<file path="src/rtl/matrix_mem_if.sv">
// Start/done memory handshake bundle between the control FSM (master) and the memory responder (slave).
interface matrix_mem_if #(
    parameter int unsigned ADDR_W = 8,
    parameter int unsigned N_ELEM = 25
);
    logic                    start;
    logic                    wr;
    logic                    bulk;
    logic [ADDR_W-1:0]       address;
    logic [7:0]              data_in;
    logic [8*N_ELEM-1:0]     matrix_in;
    logic [7:0]              data_out;
    logic [8*N_ELEM-1:0]     matrix_out;
    logic                    done;
    logic                    busy;
    logic                    err;

    modport master (
        output start, wr, bulk, address, data_in, matrix_in,
        input  data_out, matrix_out, done, busy, err
    );

    modport slave (
        input  start, wr, bulk, address, data_in, matrix_in,
        output data_out, matrix_out, done, busy, err
    );
endinterface

</file>
<file path="src/rtl/matrix_mem_responder.sv">
// Byte-RAM responder for single-byte and 25-byte matrix reads/writes over a 4-phase start/done handshake.
// Optional MEM_ADDR_CHECK_EN: flag out-of-range requests on err and suppress their RAM access.
module matrix_mem_responder #(
    parameter int unsigned ADDR_W  = 8,
    parameter int unsigned DEPTH   = 256,
    parameter int unsigned LATENCY = 2,
    parameter int unsigned N_ELEM  = 25
) (
    input  logic          clk,
    input  logic          rst_n,
    matrix_mem_if.slave   bus
);
    localparam int unsigned MEM_AW   = (DEPTH > 1) ? $clog2(DEPTH) : 1;
    localparam int unsigned CNT_MAX  = (N_ELEM > LATENCY) ? N_ELEM : LATENCY;
    localparam int unsigned CNT_W    = $clog2(CNT_MAX + 1);
    localparam int unsigned LAT_LAST = (LATENCY > 0) ? LATENCY - 1 : 0;

    typedef enum logic [1:0] {IDLE, WAIT, XFER, DONE} state_t;

    state_t                state, state_nx;
    logic                  wr_q, bulk_q, err_q;
    logic [ADDR_W-1:0]     base_q;
    logic [7:0]            din_q;
    logic [8*N_ELEM-1:0]   min_q;
    logic [CNT_W-1:0]      cnt;
    logic [7:0]            mem [DEPTH];
    logic [31:0]           addr_sum;
    logic [MEM_AW-1:0]     addr;
    logic                  last_elem;
    logic                  access;
    logic                  err_req;

`ifdef MEM_ADDR_CHECK_EN
    assign err_req = (32'(bus.address) >= DEPTH) ||
                     (bus.bulk && (32'(bus.address) + N_ELEM - 1 >= DEPTH));
`else
    assign err_req = 1'b0;
`endif

    // Erroneous requests still walk through XFER so done keeps its normal latency.
    always_comb begin
        addr_sum  = 32'(base_q) + 32'(cnt);
        addr      = MEM_AW'(addr_sum % DEPTH);
        last_elem = bulk_q ? (cnt == CNT_W'(N_ELEM - 1)) : (cnt == '0);
        access    = (state == XFER) && !err_q;
    end

    always_ff @(posedge clk or negedge rst_n) begin
        if (!rst_n) state <= IDLE;
        else        state <= state_nx;
    end

    always_comb begin
        state_nx = state;
        bus.done = (state == DONE);
        bus.busy = (state != IDLE);
        bus.err  = err_q;
        case (state)
            IDLE: if (bus.start) state_nx = (LATENCY == 0) ? XFER : WAIT;
            WAIT: if (cnt == CNT_W'(LAT_LAST)) state_nx = XFER;
            XFER: if (last_elem) state_nx = DONE;
            DONE: if (!bus.start) state_nx = IDLE;
            default: state_nx = IDLE;
        endcase
    end

    always_ff @(posedge clk or negedge rst_n) begin
        if (!rst_n) begin
            wr_q           <= 1'b0;
            bulk_q         <= 1'b0;
            err_q          <= 1'b0;
            base_q         <= '0;
            din_q          <= '0;
            min_q          <= '0;
            cnt            <= '0;
            bus.data_out   <= '0;
            bus.matrix_out <= '0;
        end else begin
            case (state)
                IDLE: if (bus.start) begin
                    wr_q   <= bus.wr;
                    bulk_q <= bus.bulk;
                    base_q <= bus.address;
                    din_q  <= bus.data_in;
                    min_q  <= bus.matrix_in;
                    err_q  <= err_req;
                    cnt    <= '0;
                end
                WAIT: cnt <= (cnt == CNT_W'(LAT_LAST)) ? '0 : cnt + 1'b1;
                XFER: begin
                    if (!last_elem) cnt <= cnt + 1'b1;
                    if (access && !wr_q) begin
                        if (bulk_q) bus.matrix_out[8*cnt +: 8] <= mem[addr];
                        else        bus.data_out <= mem[addr];
                    end
                end
                default: ;
            endcase
        end
    end

    // RAM contents survive reset; the async reset forces IDLE so no write follows it.
    always_ff @(posedge clk) begin
        if (access && wr_q)
            mem[addr] <= bulk_q ? min_q[8*cnt +: 8] : din_q;
    end
endmodule

</file>
<file path="src/flat_wrapper.sv">
// flat-port wrapper written by rule: the top's interface ports become plain ports
module matrix_mem_responder_flat 
#(
    parameter int unsigned ADDR_W  = 8,
    parameter int unsigned DEPTH   = 256,
    parameter int unsigned LATENCY = 2,
    parameter int unsigned N_ELEM  = 25
)
  (clk, rst_n, bus_start, bus_wr, bus_bulk, bus_address, bus_data_in, bus_matrix_in, bus_data_out, bus_matrix_out, bus_done, bus_busy, bus_err);
  matrix_mem_if #(.ADDR_W(ADDR_W), .N_ELEM(N_ELEM)) bus_i ();
  input  logic clk;
  input  logic rst_n;
  input wire logic [$bits(bus_i.start)-1:0] bus_start;
  input wire logic [$bits(bus_i.wr)-1:0] bus_wr;
  input wire logic [$bits(bus_i.bulk)-1:0] bus_bulk;
  input wire logic [$bits(bus_i.address)-1:0] bus_address;
  input wire logic [$bits(bus_i.data_in)-1:0] bus_data_in;
  input wire logic [$bits(bus_i.matrix_in)-1:0] bus_matrix_in;
  output wire logic [$bits(bus_i.data_out)-1:0] bus_data_out;
  output wire logic [$bits(bus_i.matrix_out)-1:0] bus_matrix_out;
  output wire logic [$bits(bus_i.done)-1:0] bus_done;
  output wire logic [$bits(bus_i.busy)-1:0] bus_busy;
  output wire logic [$bits(bus_i.err)-1:0] bus_err;
  assign bus_i.start = bus_start;
  assign bus_i.wr = bus_wr;
  assign bus_i.bulk = bus_bulk;
  assign bus_i.address = bus_address;
  assign bus_i.data_in = bus_data_in;
  assign bus_i.matrix_in = bus_matrix_in;
  assign bus_data_out = bus_i.data_out;
  assign bus_matrix_out = bus_i.matrix_out;
  assign bus_done = bus_i.done;
  assign bus_busy = bus_i.busy;
  assign bus_err = bus_i.err;
  matrix_mem_responder #(.ADDR_W(ADDR_W), .DEPTH(DEPTH), .LATENCY(LATENCY), .N_ELEM(N_ELEM)) u_core (.clk(clk), .rst_n(rst_n), .bus(bus_i));
endmodule
</file>
<file path="config.mk">
export PLATFORM = asap7
export DESIGN_NAME = matrix_mem_responder_flat
export DESIGN_NICKNAME = d
export VERILOG_FILES = /design/src/rtl/matrix_mem_if.sv /design/src/rtl/matrix_mem_responder.sv /design/src/flat_wrapper.sv
export SDC_FILE = /design/constraint.sdc
export NUM_CORES = 2
export LEC_CHECK = 0
export BUFFER_PORTS_ARGS = -buffer_cell BUFx2_ASAP7_75t_R
export CORE_UTILIZATION = 56
export CORNER = WC
export DETAILED_ROUTE_END_ITERATION = 8
export GPL_ROUTABILITY_DRIVEN = 0
export PLACE_DENSITY_LB_ADDON = 0.2
export SLEW_MARGIN = 5
export SYNTH_ARGS = -nofsm -noshare
export SYNTH_HDL_FRONTEND = slang
export SYNTH_SLANG_ARGS = --single-unit
</file>
<file path="constraint.sdc">
# times in ps, capacitances in fF
create_clock -name clk -period 868 [get_ports clk]
set_input_delay 130.2 -clock clk [delete_from_list [all_inputs] [get_ports clk]]
set_output_delay 130.2 -clock clk [all_outputs]
set_load 3 [all_outputs]
</file>
==> results.md <==
- Outcome: finished with violations
- Failing checks: negative setup slack
- Int Pwr: 8430 uW
- Core ar.: 3106 um^2
- Total routing usage reported by global routing: 0.1560
- Count of yosys warnings during synthesis: 1
- Final design area excluding fillers: 1912 um^2
- Sw Pwr: 5510 uW
- Routed wl M4: 6031 um
- DRC viols: 0
- IO Pins: 432
- Netlist cell types: 42
- Comb pwr share: 0.557
- Post-Syn Area per Cell: 0.1301 um^2
- Synth top area share: 0.3414
- Most frequent cells after synthesis: 2652 x NAND2x1, 2509 x OA21x2, 2048 x DFFHQNx1
- FF+latch count, synth: 2481
- Ys async rst share: 0.1745
- Ant diodes: 0
- Ys flop type: DFFHQNx1
- RR Endpoint: u_core.bus.matrix_out[4]$_DFFE_PN0P_
- Fraction of layout instances using a drive strength above 1: 0.4095
- R2r setup slk: -61 ps
- Sw Ratio: 0.3945
- Startpoint types: flip-flop
- Top-count cell post-synth: NAND2x1
- Clock Skew: 18.71 ps
- Routing usage on M2: 0.3665
- HPWL Detailed: 30640 um
- DP Area: 1798 um^2
- Period utilization: 1.070
- Final Routed Wirelength: 45150 um
- Worst Path Max Fanout: 39
- Pwr dens: 7303 nW/um^2
- Drt pass-1 iters: 5
- Slew headroom: 0.1188
- Reg clk slew, reported paths: 23 ps
- Setup crit end kind: flip-flop
- First-pass GRT wire length: 66020 um
- DR WL M3: 22260 um
- Synth top area cells: DFFHQNx1 34%, OA21x2 15%, NAND2x1 13%, DFFASRHQNx1 9.4%, BUFx2 4.7%
- Fmax: 1076 MHz
- Max-slew violation count: 0
- Initial Util: 0.5633
- Largest net degree at the start of global routing: 87
- Max_cap viols: 0
- Die H: 57.89 um
- CP required: 1018 ps
- TritonCTS clock tree: done
- Insertion delay to the later sink of the worst-skew pair: 169 ps
- CTS H-tree lvls: 4
- Fill cells: 15240
- Synthesis-to-layout area growth: 9.313%
- DIE AREA: 3352 um^2
- Hold Vio Cnt, Final: 0
- RR Startpoint: u_core.base_q[0]$_DFFE_PN0P_
- Num rows: 206
- RSZ-0062 raised after global routing: yes
- CP endpoint: u_core.bus.matrix_out[4]$_DFFE_PN0P_
- P_leak: 25.75 uW
- Synthesized cell area: 1750 um^2
- Die span in x: 57.89 um
- M3 Usage GRT: 0.3235
- Sequential share of power: 0.262
- Min Hold Slack: 22.07 ps
- Routed vias/inst: 8.419
- Power share of the clock group: 0.181
- Leading area contributor after synthesis: DFFHQNx1
- Crit Path Category: flip-flop to flip-flop
- Setup violators final: 679
- Worst-Margin Slew: 282.0 ps
- TNS Setup: -11807 ps
- Via count: 126900
- M4 Resource Use GR: 0.03723
- Wl on M2: 15350 um
- Vias in the first global route: 111300
- Clock Tree Buf Depth: 4
- Nets: 14560
- Root Driver: BUFx16f
- Final worst slack: -61.09 ps
- Layer with the highest usage: M2
- Initial DRC Count: 3125
- Sequential-to-total area share from yosys stat: 0.4352
- Hold Path Class: input pin to flip-flop
- Total gr overflow: 0
- IO Port Bufs: 430
- Setup WS pre-CTS: -82.45 ps
- Final Power: 13970 uW
- Post-Syn Instances: 13450
- DRT antenna net count: 0
- Fin crit period: 929.1 ps
- Maximum VDD drop: 4.821 mV
- Worst setup path startpoint: u_core.base_q[0]$_DFFE_PN0P_
- Worst-case reg-to-reg path depth: 16
- Arrival time of the worst setup path: 1079 ps
- Cts bufs inserted: 147
- Sink Count: 2481
- WL per Instance: 2.997 um
## power groups by stage
stage / Combinational (uW) / Clock (uW) / Sequential (uW)
floorplan: 5850 / 0 / 3690
global route: 8020 / 2610 / 3680
global placement: 7410 / 0 / 3730
detailed placement: 7450 / 0 / 3730
CTS: 7700 / 2530 / 3650
finish: 7780 / 2530 / 3660
## worst max-delay path, cell delays in order (launching register included)
cell and delay [ps]:
DFFASRHQNx1 110, NOR2x2 27, FAx1 77, BUFx3 44
BUFx12f 32, CKINVDCx16 19, BUFx12f 42, BUFx4f 51
OA211x2 57, AO21x1 44, AO32x1 51, OA21x2 41
OA31x2 44, OR5x2 109, BUFx6f 47, BUFx12f 30
OA21x2 36
## routing by layer
metal / share of wire / vias up
M4: 0.13 / 1003
M7: 0.0012 / -
M3: 0.49 / 9414
M6: 0.0011 / 8
M1: - / 45880
M5: 0.031 / 26
M2: 0.34 / 70540
## metrics by stage
stage / std cells / utilization
finish: 15070 / 0.6158
global placement: 14430 / 0.5788
detailed placement: 14430 / 0.5788
CTS: 15070 / 0.6156
global route: 15070 / 0.6158
floorplan: 13880 / -
## logic make-up (layout without fill, tap and decap cells)
| kind of cell | Yosys count | count (layout) | share of synthesized area |
|---|---|---|---|
| compound gates | 4663 | 4663 | 0.2788 |
| simple gates | 4097 | 4097 | 0.2057 |
| flops | 2481 | 2481 | 0.4352 |
| buf+inv | 2191 | 2757 | 0.07885 |
| xor+xnor | 13 | 13 | 0.001200 |
| fa+ha+maj | 3 | 3 | 0.0002667 |
| other cells | 2 | 434 | 0.00005000 |
## final cells by class
class | instances | area (um^2) | area share
sequential | 2481 | 761.3 | 0.3981
timing repair buffer | 1602 | 143.0 | 0.07479
inverter | 893 | 39.50 | 0.02065
multi-input combinational | 8776 | 850.6 | 0.4448
tap | 620 | 18.08 | 0.009453
clock buffer | 225 | 76.31 | 0.03990
tie | 434 | 18.98 | 0.009926
clock inverter | 37 | 4.564 | 0.002386
## cells in the final DEF, fill, tap and decap left out, types with 211 or more instances in the layout
cell         synthesis  routed
AND2x2             417     417
AO21x1             935     931
BUFx2             1125    1187
BUFx6f              16     211
DFFASRHQNx1        433     433
DFFHQNx1          2048    2048
INVx1              893     890
NAND2x1           2652    2649
NOR2x1             242     240
OA211x2            680     680
OA21x2            2509    2509
OAI21x1            266     266
OR2x2              345     345
OR3x1              320     320
TIEHIx1              1     433
## state kept, by name (all words and copies together) (netlist names)
register,cells
u_core.bus.data_out,8
u_core.din_q,8
u_core.bulk_q,1
u_core.min_q,200
u_core.mem,2048
u_core.wr_q,1
u_core.state,2
u_core.bus.matrix_out,200
u_core.cnt,5
u_core.base_q,8
## worst min path at each step
| stage | start | endpoint | depth (start not counted) |
|---|---|---|---|
| 2_1_floorplan | u_core.mem[0][3]$_DFFE_PP_ | u_core.mem[0][3]$_DFFE_PP_ | 2 |
| 4_1_cts | bus_matrix_in[116] | u_core.min_q[116]$_DFFE_PN0P_ | 3 |
| 6_report | bus_data_in[6] | u_core.din_q[6]$_DFFE_PN0P_ | 3 |
| 3_5_place_dp | u_core.mem[83][0]$_DFFE_PP_ | u_core.mem[83][0]$_DFFE_PP_ | 2 |
| 5_1_grt | bus_data_in[6] | u_core.din_q[6]$_DFFE_PN0P_ | 3 |
| 3_3_place_gp | u_core.mem[72][1]$_DFFE_PP_ | u_core.mem[72][1]$_DFFE_PP_ | 2 |
## repair_timing
| action | CTS | global route |
|---|---|---|
| pin swaps | 12 | 8 |
| endpoints found under the hold margin | 292 | 0 |
| resized for setup | 104 | 17 |
| cloned | 9 | 0 |
| setup endpoints to repair | 473 | 1927 |
| setup buffers | 9 | 0 |
| hold buffers | 361 | 0 |
(Power assumes the default switching activity.)
